$ cat src/rtl/ex_hazard_ctrl.sv
// EX-stage hazard/branch sequencer for the 8-bit accumulator CPU: stalls on A/B RAW hazards, squashes after taken branches.
// Optional HAZ_PERF_CNT_EN adds saturating stall/squash cycle counters.
module ex_hazard_ctrl #(
    parameter int WB_LAT    = 2,
    parameter int FLUSH_CYC = 1,
    parameter int CNT_W     = 3
) (
    input  logic       Clock,
    input  logic       Reset,
    input  logic       iIdValid,
    input  logic [1:0] iUseAcum_ID,
    input  logic [2:0] iControlAcum_EX,
    input  logic       iBranchTaken_EX,
    output logic       oStall,
    output logic       oFlush,
    output logic       oSquash_ID,
`ifdef HAZ_PERF_CNT_EN
    output logic [15:0] oStallCount,
    output logic [15:0] oFlushCount,
`endif
    output logic [1:0] oState
);

    typedef enum logic [1:0] {
        RUN   = 2'b00,
        STALL = 2'b01,
        FLUSH = 2'b10,
        ILL   = 2'b11
    } state_t;

    state_t             r_state;
    state_t             w_next;
    logic [CNT_W-1:0]   r_cnt;
    logic [CNT_W-1:0]   w_cnt_nxt;
    logic               w_hazard;
    logic               w_writes_a;
    logic               w_writes_b;

    // Codes 101..111 decode as noLoad and never create a hazard.
    assign w_writes_a = (iControlAcum_EX == 3'b001) || (iControlAcum_EX == 3'b010);
    assign w_writes_b = (iControlAcum_EX == 3'b011) || (iControlAcum_EX == 3'b100);
    assign w_hazard   = iIdValid && ((w_writes_a && iUseAcum_ID[0]) ||
                                     (w_writes_b && iUseAcum_ID[1]));

    always_ff @(posedge Clock) begin
        if (Reset) begin
            r_state <= RUN;
            r_cnt   <= '0;
        end else begin
            r_state <= w_next;
            r_cnt   <= w_cnt_nxt;
        end
    end

    always_comb begin
        w_next     = r_state;
        w_cnt_nxt  = r_cnt;
        oStall     = 1'b0;
        oFlush     = 1'b0;
        oSquash_ID = 1'b0;
        case (r_state)
            RUN: begin
                if (iBranchTaken_EX) begin
                    oSquash_ID = 1'b1;
                    oFlush     = 1'b1;
                    w_cnt_nxt  = CNT_W'(FLUSH_CYC - 1);
                    w_next     = (FLUSH_CYC > 1) ? FLUSH : RUN;
                end else if (w_hazard) begin
                    oStall    = 1'b1;
                    oFlush    = 1'b1;
                    w_cnt_nxt = CNT_W'(WB_LAT - 1);
                    w_next    = (WB_LAT > 1) ? STALL : RUN;
                end
            end
            STALL: begin
                oStall = 1'b1;
                oFlush = 1'b1;
                if (r_cnt == CNT_W'(1)) w_next    = RUN;
                else                    w_cnt_nxt = r_cnt - CNT_W'(1);
            end
            FLUSH: begin
                oSquash_ID = 1'b1;
                oFlush     = 1'b1;
                if (r_cnt == CNT_W'(1)) w_next    = RUN;
                else                    w_cnt_nxt = r_cnt - CNT_W'(1);
            end
            default: begin
                w_next    = RUN;
                w_cnt_nxt = '0;
            end
        endcase
        // Reset masks the Mealy outputs in the same cycle it is sampled.
        if (Reset) begin
            oStall     = 1'b0;
            oFlush     = 1'b0;
            oSquash_ID = 1'b0;
        end
    end

    assign oState = Reset ? 2'b00 : r_state;

`ifdef HAZ_PERF_CNT_EN
    logic [15:0] r_stall_cnt;
    logic [15:0] r_flush_cnt;

    always_ff @(posedge Clock) begin
        if (Reset) begin
            r_stall_cnt <= '0;
            r_flush_cnt <= '0;
        end else begin
            if (oStall && (r_stall_cnt != 16'hFFFF))     r_stall_cnt <= r_stall_cnt + 16'd1;
            if (oSquash_ID && (r_flush_cnt != 16'hFFFF)) r_flush_cnt <= r_flush_cnt + 16'd1;
        end
    end

    assign oStallCount = r_stall_cnt;
    assign oFlushCount = r_flush_cnt;
`endif

endmodule

$ cat config.mk
export PLATFORM = asap7
export DESIGN_NAME = ex_hazard_ctrl
export DESIGN_NICKNAME = d
export VERILOG_FILES = /design/src/rtl/ex_hazard_ctrl.sv
export SDC_FILE = /design/constraint.sdc
export NUM_CORES = 1
export LEC_CHECK = 0
export BUFFER_PORTS_ARGS = -buffer_cell BUFx2_ASAP7_75t_R
export CAP_MARGIN = 20
export CORE_AREA = 1 1 5.1 5.3
export CORNER = TC
export DETAILED_ROUTE_END_ITERATION = 10
export DIE_AREA = 0 0 6.1 6.3
export MAX_ROUTING_LAYER = M5
export PLACE_DENSITY = 0.58
export SLEW_MARGIN = 10
export SYNTH_ARGS = -nofsm -noshare
export SYNTH_HDL_FRONTEND = slang
export SYNTH_SLANG_ARGS = --single-unit
export TNS_END_PERCENT = 1
$ cat constraint.sdc
# times in ps, capacitances in fF
create_clock -name Clock -period 175 [get_ports Clock]
set_input_delay 8.75 -clock Clock [delete_from_list [all_inputs] [get_ports Clock]]
set_output_delay 8.75 -clock Clock [all_outputs]
set_load 1 [all_outputs]
== Word level (Yosys, flattened, before mapping) ==
Index checks and enable logic that the tools add are counted.

* Add/sub/neg operators: 1
* Multiply operators: 0
* Div/mod/pow operators: 0
* $lt $le $gt $ge: 0
* Equality and inequality tests: 10
* Shift operators: 0
* Mux-type cells: 19
* Bitwise logic cells: 0
* Reductions and logical operators: 10

{| class="wikitable"
|+ Operators with widths
! cell !! number
|-
| two-way mux 3 bit || 3
|-
| two-way mux 2 bit || 4
|-
| two-way mux 1 bit || 7
|-
| equality test 3 x 1 -> 1 bit (second input constant) || 2
|-
| equality test 3 x 2 -> 1 bit (second input constant) || 2
|-
| case mux 1 bit (2 select lines) || 3
|-
| case mux 3 bit (2 select lines) || 1
|-
| case mux 2 bit (2 select lines) || 1
|-
| AND reduction 2 bit || 2
|-
| equality test 3 bit (second input constant) || 1
|-
| logical AND 1 bit || 3
|-
| logical OR 1 bit || 3
|-
| != test 3 bit (second input constant) || 1
|-
| subtractor 3 x 1 -> 3 bit (second input constant) || 1
|-
| equality test 2 x 1 -> 1 bit (second input constant) || 1
|-
| equality test 2 bit (second input constant) || 1
|-
| zero test 2 bit || 1
|-
| != test 2 x 1 -> 1 bit (second input constant) || 1
|-
| != test 2 bit (second input constant) || 1
|-
| OR reduction 2 bit || 1
|}

* Register bits after elaboration: 5
* Latch bits: 0
* RAM bits: 0
* ROM bits: 0
* Output and inout bits: 5
* Word-level logic and storage cells: 42
* Memories kept: 0

== Longest topological paths before layout ==
Gate-level depths: netlist of run 1.

* Depth in word-level cells: 9
* Gate-level depth with buffers: 5
* Mapped depth without buffers: 5

== Least setup slack after synthesis of run 1 ==
OpenSTA, ideal clock, no wires.

* Kind: reg-to-reg
* Start: reg r_state[0]
* End: reg r_state[0]
* Library setup time: 21.2 ps
* Arrival time: 166.5 ps
* Slack: -12.7 ps
* Stages on the path, launching flop included: 5
* Cells stage by stage: DFFHQNx1 > INVx1 > AND3x1 > AO221x1 > AOI21x1

* Cells in the longest elaborated chain, start to end: 4
* Elaborated cells between the ends (all ways): 8

{| class="wikitable"
|+ Ends and longest elaborated chain
! element !! line !! text
|-
| start: declaration || 31 || <nowiki>state_t r_state;</nowiki>
|-
| start signal: assignment || 50 || <nowiki>r_state <= w_next;</nowiki>
|-
| equality test 2 bit or equality test 2 x 1 -> 1 bit (tied branches) || 61 || <nowiki>case (r_state)</nowiki>
|-
| OR reduction 2 bit (no source line) || n/a ||
|-
| != test 2 x 1 -> 1 bit (no source line) || n/a ||
|-
| AND reduction 2 bit (no source line) || n/a ||
|}

Parallel ways exist; a longest one is shown, timed or not.
A chain may end at the register's enable or synchronous reset.

== Worst setup path in the final report of run 1 ==
* Start: reg r_state[0]
* End: out oStall

* Cells in the longest elaborated chain, start to end: 3
* Elaborated cells between the ends (all ways): 4

{| class="wikitable"
|+ Ends and longest elaborated chain
! element !! line !! text
|-
| equality test 2 x 1 -> 1 bit or zero test 2 bit (tied branches) || 61 ||
|-
| case mux 1 bit (2 select lines) * || 61 ||
|-
| two-way mux 1 bit * || 93 || <nowiki>if (Reset) begin</nowiki>
|-
| end: declaration || 14 || <nowiki>output logic oStall,</nowiki>
|}

Every way passes the cells marked *; elsewhere a longest branch is shown, timed or not.

==> impl_results.md, run 1 <==
* Fin Setup TNS at -26.77 ps
* Slew @ Worst Pin at 48.56 ps
* Power, Total at 79.72 uW
* DRC viols at 0
* Crit. End Element: primary output
* TritonRoute pass-1 iters at 2
* Slowest Stage Delay on Critical Path at roughly 57 ps
* Layout cell share with drive strength beyond 1 at 58.33%
* Post-synthesis sequential area ratio at 25.32%
* Num CTS Buffers at 3
* Netlist cell types at 19
* Worst Skew at 1.655 ps
* ANT cells at 0
* Vias in the first global route at ~430
* Die ar. at 38.43 sq um
* Placed cell areas at 6.488 sq um
* Die Ht at 6.300 um
* Crit-path cells: BUFx3 > NOR2x2 > AO21x1 > BUFx3
* CTS tree: built
* Buffers on Ports at 12
* Per-cell routed wire length at about 1.1 um
* Endpoints failing setup at 4
* Slew Limit Fails at 0
* IO Pins at 14
* Fin Hold WS at 2.897 ps
* Power Density at 10,870 nW/um^2
* Clock Latency Late Sink at around 35 ps
* Class of the most critical setup path: reg -> out
* Status: complete, but fails checks
* Finished Cell Area at 7.334 sq um
* Crit path time final at about 180 ps
* Root Buffer: BUFx2
* CP Max Fanout at 2
* Hpwl dp at 77.20 um
* Failing checks: setup timing
* 1st-iter DRT viols at 1
* Seq cells post-synth at 4
* Worst path slowest cell: DFFHQNx1
* GRT Residual Overflow at 0
* Starting Density at 28.09%
* Worst setup margin at -9.307 ps
* Max H-tree Level at 1
* Max Fclk at 5.426 GHz
* Crit path buffers/inverters at 2
* Final hold violations at 0
* Synthesized Nets at 49
* Synth Cell Area at 4.607 sq um
* Cell family with the largest share of critical-path delay: flip-flops
* Global-route wire length before repair at 176 um
* Largest net degree at the start of global routing at 7
* Total Routed Length at 100 um
* Period utilization at 105.3%
* Global-route usage over all layers at 4.951%
* Static Leakage at roughly 0.0072 uW
* Vias per cell at 4.511
* FP Rows at 15
* CTS sink count at 4
* Maximum vdd drop at between 3000 and 4000 uV
* CP dominant cell by count: BUFx3
* Clk buf depth at 2
* Critical path arrival at 176 ps
* Area of the core at 16.40 sq um
* Clock-pin slew on the worst setup and hold paths at approximately 10 ps
* Max-Cap Viols at 0
* Worst Setup Start Kind: flip-flop
* WP data required at 166 ps
* Synth Instances at 40
* HP Class: in -> reg
* Fill cell count at between 90 and 100
* Gpl congestion at 0.5118
* Slew HR at 84.82%
* Mean post-synth cell area at 0.1152 sq um
* RSZ-0062 raised after global routing: yes
* Antenna viol nets, final at 0
* Layout area overhead at 59.19%
* Synth Warn # at 1
* Via count of the routed design at 406
* Chip width at around 6.1 um
* Post-layout net count at 71
[cell usage after synthesis]
master | number | area, sq um
AOI211x1 | 2 | 0.3499
XNOR2x2 | 2 | 0.3208
OR2x2 | 1 | 0.08748
OAI21x1 | 1 | 0.1166
AND3x2 | 1 | 0.1021
AND4x2 | 1 | 0.1166
OA21x2 | 1 | 0.1021
NOR2x1 | 5 | 0.4374
BUFx2 | 2 | 0.1458
AND3x1 | 2 | 0.1750
AOI21x1 | 2 | 0.2333
AND4x1 | 1 | 0.1021
INVx1 | 6 | 0.2624
DFFHQNx1 | 4 | 1.166
AO221x1 | 1 | 0.1458
AO21x1 | 2 | 0.1750
AND2x2 | 3 | 0.2624
TIELOx1 | 1 | 0.04374
AO32x2 | 2 | 0.2624
[cells in the final DEF (no fill, tap or decap), drive strengths merged]
master / n
AOI211: 2
AO32: 2
OR2: 1
XNOR2: 2
DFFHQN: 4
AO221: 1
AND3: 3
NOR2: 5
AOI21: 2
OA21: 1
AND4: 2
INV: 6
OAI21: 1
BUF: 22
TIELO: 1
AND2: 3
AO21: 2
[report_power, final]
group | internal, uW | switching (uW) | total [uW]
Sequential | 28.7 | 0.591 | 29.3
Combinational | 12.1 | 9.69 | 21.8
Clock | 17.2 | 11.4 | 28.6
Total | 58.0 | 21.7 | 79.7
[final cells by class]
cell class,count,area (sq um),area share (%)
Multi-Input combinational cell,27,3.047,41.55
Timing Repair Buffer,19,1.706,23.26
Sequential cell,4,1.166,15.90
Tap cell,30,0.8748,11.93
Inverter,6,0.2770,3.777
Clock buffer,3,0.2187,2.982
Tie cell,1,0.04374,0.5964
[sequential cells by signal, indices dropped and copies added (netlist names)]
register,cells
r_cnt,3
r_state,1
[logic make-up (layout without fill, tap and decap cells)]
logic type	count (synthesis)	count (layout)	share of synthesized area, %
AOI/OAI and AO/OA	11	11	30.06
xor gates and xnor gates	2	2	6.962
buffers and inverters	8	28	8.861
DFF	4	4	25.32
other	1	1	0.9494
and+or+nand+nor	14	14	27.85
[stage by stage]
stage	cells	utilization (%)	setup slack, ps
final	90	44.71	-9.307
after global routing	90	44.71	-15.46
after CTS	90	44.71	-9.887
after floorplan	40	-	-3.396
after detailed placement	83	39.56	0.9299
after global placement	83	39.56	1.572
[path summary, 6_finish.rpt]
path / startpoint / end / slack, ps / cells after the start
max: r_state[0] / oStall / -9 / 4
min: iIdValid / r_state[0] / 3 / 3
max reg2reg: r_state[0] / r_state[0] / -6 / 5
min reg2reg: r_cnt[1] / r_cnt[0] / 85 / 3
[repair_timing]
item | 4_1_cts | 5_1_grt
pin swaps | 1 | 0
hold buffers | 1 | 0
endpoints found under the setup margin | 2 | 5
setup buffers | 3 | 0
resized for setup | 8 | 0
endpoints found under the hold margin | 1 | 0
[worst min-delay path, delay by kind of cell]
| kind | cells | cell delay, ps |
|---|---|---|
| AO/OA/AOI/OAI | 2 | 24 |
| buffers and inverters | 1 | 17 |
[per-layer routing]
| metal | vias up | global-route usage [%] | routed length (um) |
|---|---|---|---|
| M1 | 176 | - | - |
| M7 | - | - | 0 |
| M4 | 5 | 3.440 | 11 |
| M2 | 206 | 7.763 | 41 |
| M6 | 0 | - | 0 |
| M3 | 19 | 6.509 | 44 |
| M5 | 0 | 1.306 | 2 |
No activity file was read; power rests on OpenSTA's default activity.
==> run 2, diff against run 1 <==
--- a/config.mk
+++ b/config.mk
@@ -12,7 +12,7 @@
 export DETAILED_ROUTE_END_ITERATION = 10
 export DIE_AREA = 0 0 6.1 6.3
 export MAX_ROUTING_LAYER = M5
-export PLACE_DENSITY = 0.58
+export PLACE_DENSITY = 0.56
 export SLEW_MARGIN = 10
 export SYNTH_ARGS = -nofsm -noshare
 export SYNTH_HDL_FRONTEND = slang
==> constraint.sdc (replaced) <==
# times in ps, capacitances in fF
create_clock -name Clock -period 190 [get_ports Clock]
set_input_delay 9.5 -clock Clock [delete_from_list [all_inputs] [get_ports Clock]]
set_output_delay 9.5 -clock Clock [all_outputs]
set_load 1 [all_outputs]
==> run 2 against run 1 <==
The flow now finishes without violations. Hold slack improved by 1.5 ps. Non-clock buffer count is 2 lower. Critical path depth stayed put. Utilization shrank 2.6 points. Sequential cell count unchanged. Sequential share of layout area up 0.97 points. Cell count shrank 2.2%. Power decreased by 10%. Clock power is 9.1% lower. Wire length is 8.0% lower. Critical path type unchanged. Largest power group unchanged.
==> impl_results.md, run 2 (synthesized netlist as in run 1, its figures left out) <==
* Area of the core at 16.40 sq um
* GRT Residual Overflow at 0
* Post-layout net count at 69
* Power, Total at just over 70 uW
* RSZ-0062 raised after global routing: no
* Layout area overhead at 50.01%
* Class of the most critical setup path: reg -> out
* Period utilization at 95.98%
* Slew Limit Fails at 0
* M2 wire length at 39 um
* Fill cell count at 97
* Total Routed Length at between 90 and 100 um
* Vias per cell at 4.636
* 1st-iter DRT viols at 11
* Max Fclk at 5.483 GHz
* Max H-tree Level at 1
* Static Leakage at 0.005928 uW
* Total length of routed M3 wires at 38 um
* Layout cell share with drive strength beyond 1 at 55.17%
* Crit. End Element: primary output
* Largest register by flop count: r_cnt
* Clock-pin slew on the worst setup and hold paths at 10 ps
* Per-cell routed wire length at 1.045 um
* Commonest cells after routing, fill and taps aside: 16 x BUFx2, 6 x INVx1, 4 x NOR2x1, 4 x BUFx3, 4 x DFFHQNx1
* Top flop regs: r_cnt x3, r_state x1
* Worst Skew at between 1.5 and 2 ps
* ANT cells at 0
* FP Rows at 15
* DRC viols at 0
* Chip width at 6.100 um
* Worst Setup Start Kind: flip-flop
* Gpl congestion at 0.5128
* Endpoints failing setup at 0
* Max-Cap Viols at 0
* Crit path time final at ~180 ps
* Starting Density at 28.09%
* Status: completed
* WP data required at 181 ps
* Hpwl dp at 77 um
* Die Ht at around 6.3 um
* Max FFs per register at 3
* CP Max Fanout at 5
* Fin Setup TNS at 0 ps
* Antenna viol nets, final at 0
* Commonest non-fill, non-tap cell in the layout: BUFx2
* Power Density at ~10,000 nW/um^2
* Slew HR at 84.31%
* Vias in the first global route at between 400 and 500
* DR WL M4 at 11 um
* CTS tree: built
* Global-route wire length before repair at 155 um
* Clk buf depth at 2
* Num CTS Buffers at 3
* Critical path arrival at 173 ps
* Buffers on Ports at 12
* Slew @ Worst Pin at 50.20 ps
* Global-route usage over all layers at between 4 and 5%
* CTS sink count at 4
* Final hold violations at 0
* TritonRoute pass-1 iters at 2
* Root Buffer: BUFx2
* Die ar. at 38.43 sq um
* Flop2flop setup slack at 25 ps
* Top Layer Used: M5
* Maximum vdd drop at 3245 uV
* Largest net degree at the start of global routing at 7
* Via count of the routed design at 408
* IO Pins at 14
* Clock Latency Late Sink at 35 ps
* HP Class: in -> reg
* Fin Hold WS at 4.421 ps
## run 2: cell count changes in the layout (fill, tap and decap cells not counted)
cell / delta
BUFx6f: -3
INVx2: -1
BUFx2: +4
BUFx3: -3
INVx1: +1
## run 2: layer usage
layer	vias to the layer above	GRT usage (%)
M7	-	-
M6	0	-
M5	0	1.959
M4	4	2.638
M3	27	5.696
M2	205	6.415
M1	172	-
## run 2: worst paths after layout
path,from,end,cells past startpoint
worst min register to register,r_state[0],r_cnt[0],3
worst min-delay path,iIdValid,r_state[0],3
worst max register to register,r_cnt[1],r_cnt[2],3
worst max-delay path,r_state[0],oStall,4
## run 2: layout make-up
class,count,area (sq um),area share [%]
inverters,6,0.2624,3.797
tie cells,1,0.04374,0.6329
multi-input cells,27,3.047,44.09
flip-flops and latches,4,1.166,16.88
clock buffers,3,0.2187,3.165
well taps,30,0.8748,12.66
repair buffers,17,1.298,18.78
## run 2: report_power, final
group | total [uW] | switching (uW) | internal (uW)
clock | 26.0 | 10.1 | 15.9
sequential | 27.0 | 0.574 | 26.4
combinational | 18.6 | 8.62 | 10.0
## run 2: worst max-delay path: stages, from the launching register on
cell,delay (ps)
DFFHQNx1,53
BUFx3,26
NOR2x2,15
AO21x1,24
BUFx2,19
## run 2: per-stage QoR
step,instance area [sq um],setup WS (ps),std cells,util (%)
2_1_floorplan,4.607,2.322,40,-
3_3_place_gp,6.474,15.48,83,39.47
3_5_place_dp,6.474,14.64,83,39.47
4_1_cts,6.765,1.429,87,41.24
5_1_grt,6.911,0.5842,88,42.13
6_report,6.911,7.632,88,42.13
## run 2: what timing repair did
item,4_1_cts,5_1_grt
endpoints found under the setup margin,0,1
hold buffers,1,0
gates resized for setup,0,1
endpoints found under the hold margin,1,0
setup buffers,0,1
==> run 3, diff against run 2 <==
==> constraint.sdc (replaced) <==
# times in ps, capacitances in fF
create_clock -name Clock -period 190 [get_ports Clock]
set_input_delay 19 -clock Clock [delete_from_list [all_inputs] [get_ports Clock]]
set_output_delay 19 -clock Clock [all_outputs]
set_load 1 [all_outputs]
==> run 3 against run 2 <==
The flow now finishes with violations (setup timing). Clock-buffer cell count stayed put. Cell area is 0.42% higher. Maximum frequency is 6.0% lower. Largest cell class unchanged. Die area stayed put. Largest power group unchanged. Sequential share of layout area is 0.071 points lower. Critical endpoint unchanged. Setup slack worse by 12 ps.
==> impl_results.md, run 3 (synthesized netlist as in run 1, its figures left out) <==
* Status: complete, but fails checks
* Failing checks: setup timing
* Antenna viol nets, final at 0
* Max Fclk at around 5.2 GHz
* Hpwl dp at 73.70 um
* Chip width at between 6 and 7 um
* Final hold violations at 0
* HP Class: in -> reg
* FP Rows at 15
* Die Ht at 6.300 um
* Max-Cap Viols at 0
* Die ar. at 38.43 sq um
* Util after Layout at 42.31%
* Crit path time final at 194.0 ps
* Clock Latency Late Sink at about 34 ps
* Num CTS Buffers at 3
* Fin Hold WS at ~8.2 ps
* Per-cell routed wire length at 0.9432 um
* Global-route usage over all layers at 4.301%
* Buffers on Ports at 12
* Placed Cells at 84
* Crit. End Element: primary output
* Worst setup margin at -3.962 ps
* CTS sink count at 4
* Slew @ Worst Pin at 42.04 ps
* CP Max Fanout at 4
* Area of the core at 16.40 sq um
* Period utilization at 102.1%
* Maximum vdd drop at 3582 uV
* Largest net degree at the start of global routing at 7
* IO Pins at 14
* Via count of the routed design at around 400
* WP data required at around 170 ps
* Largest register by flop count: r_cnt
* Root Buffer: BUFx2
* Fill cell count at 97
* CTS tree: built
* RSZ-0062 raised after global routing: yes
* Global-route wire length before repair at 161 um
* Non-filler cells, final at slightly below 90
* TritonRoute pass-1 iters at 2
* Max FFs per register at 3
* Clk buf depth at 2
* GRT Residual Overflow at 0
* Total Routed Length at 83 um
* Static Leakage at 0.006089 uW
* Endpoints failing setup at 2
* Starting Density at 28.09%
* Worst Setup Start Kind: flip-flop
* Slew Limit Fails at 0
* Power, Total at 71.08 uW
* Max H-tree Level at 1
* CTS hold repair buffers at 0
* Commonest cells after routing, fill and taps aside: 14 x BUFx2, 6 x INVx1, 6 x BUFx3
* Clock-pin slew on the worst setup and hold paths at 10 ps
* Layout area overhead at 50.64%
* Class of the most critical setup path: reg -> out
* Slew HR at a little under 90%
* 1st-iter DRT viols at 8
* Vias per cell at 4.420
* Post-layout net count at 69
* Commonest non-fill, non-tap cell in the layout: BUFx2
* Power Density at 10,240 nW/um^2
* Vias in the first global route at approximately 420
* Layout cell share with drive strength beyond 1 at approximately 55%
* Critical path arrival at roughly 170 ps
* Worst Skew at 1.880 ps
* Gpl congestion at 0.5047
* ANT cells at 0
* Top flop regs: r_cnt x3, r_state x1
* DRC viols at 0
[run 3: metrics by stage]
stage	area (sq um)	setup WS, ps	TNS (ps)
floorplan	4.607	2.322	0
global placement	6.561	8.052	0
detailed placement	6.561	7.713	0
CTS	6.940	-5.372	-6.642
global route	6.940	-9.870	-17.73
finish	6.940	-3.962	-4.109
[run 3: report_power, final]
group          total [uW]  internal (uW)  switching, uW
combinational        18.5           10.2           8.31
clock                25.4           15.9           9.58
sequential           27.1           26.4          0.687
total                71.1           52.5           18.6
[run 3: final timing paths]
| path | from | to | slack, ps | depth (start not counted) |
|---|---|---|---|---|
| hold / removal | Reset | r_cnt[0] | 8 | 2 |
| setup / recovery | r_state[0] | oStall | -4 | 4 |
| hold reg to reg | r_state[0] | r_state[0] | 77 | 2 |
| setup reg to reg | r_state[0] | r_cnt[1] | 28 | 4 |
[run 3: what timing repair did]
action,in CTS,in global routing
resized for setup,2,0
hold endpoints to repair,0,0
gates cloned,0,0
setup buffers,1,0
endpoints found under the setup margin,4,2
[run 3: routing by layer]
layer  routed length [um]  GRT usage, %
M7                      0             -
M6                      0             -
M5                      1        0.9793
M4                     10         2.752
M3                     34         5.452
M2                     36         7.354
[run 3: cell type report]
| cell class | count | area, sq um | area share (%) |
|---|---|---|---|
| well taps | 30 | 0.8748 | 12.61 |
| inverters | 6 | 0.2624 | 3.782 |
| repair buffers | 17 | 1.327 | 19.12 |
| multi-input cells | 27 | 3.047 | 43.91 |
| tie cells | 1 | 0.04374 | 0.6303 |
| clock buffers | 3 | 0.2187 | 3.151 |
| flip-flops and latches | 4 | 1.166 | 16.81 |
[run 3: critical path, stage by stage (launching register included)]
cell	delay (ps)
DFFHQNx1	59
BUFx3	26
NOR2x2	13
AO21x1	24
BUFx3	18
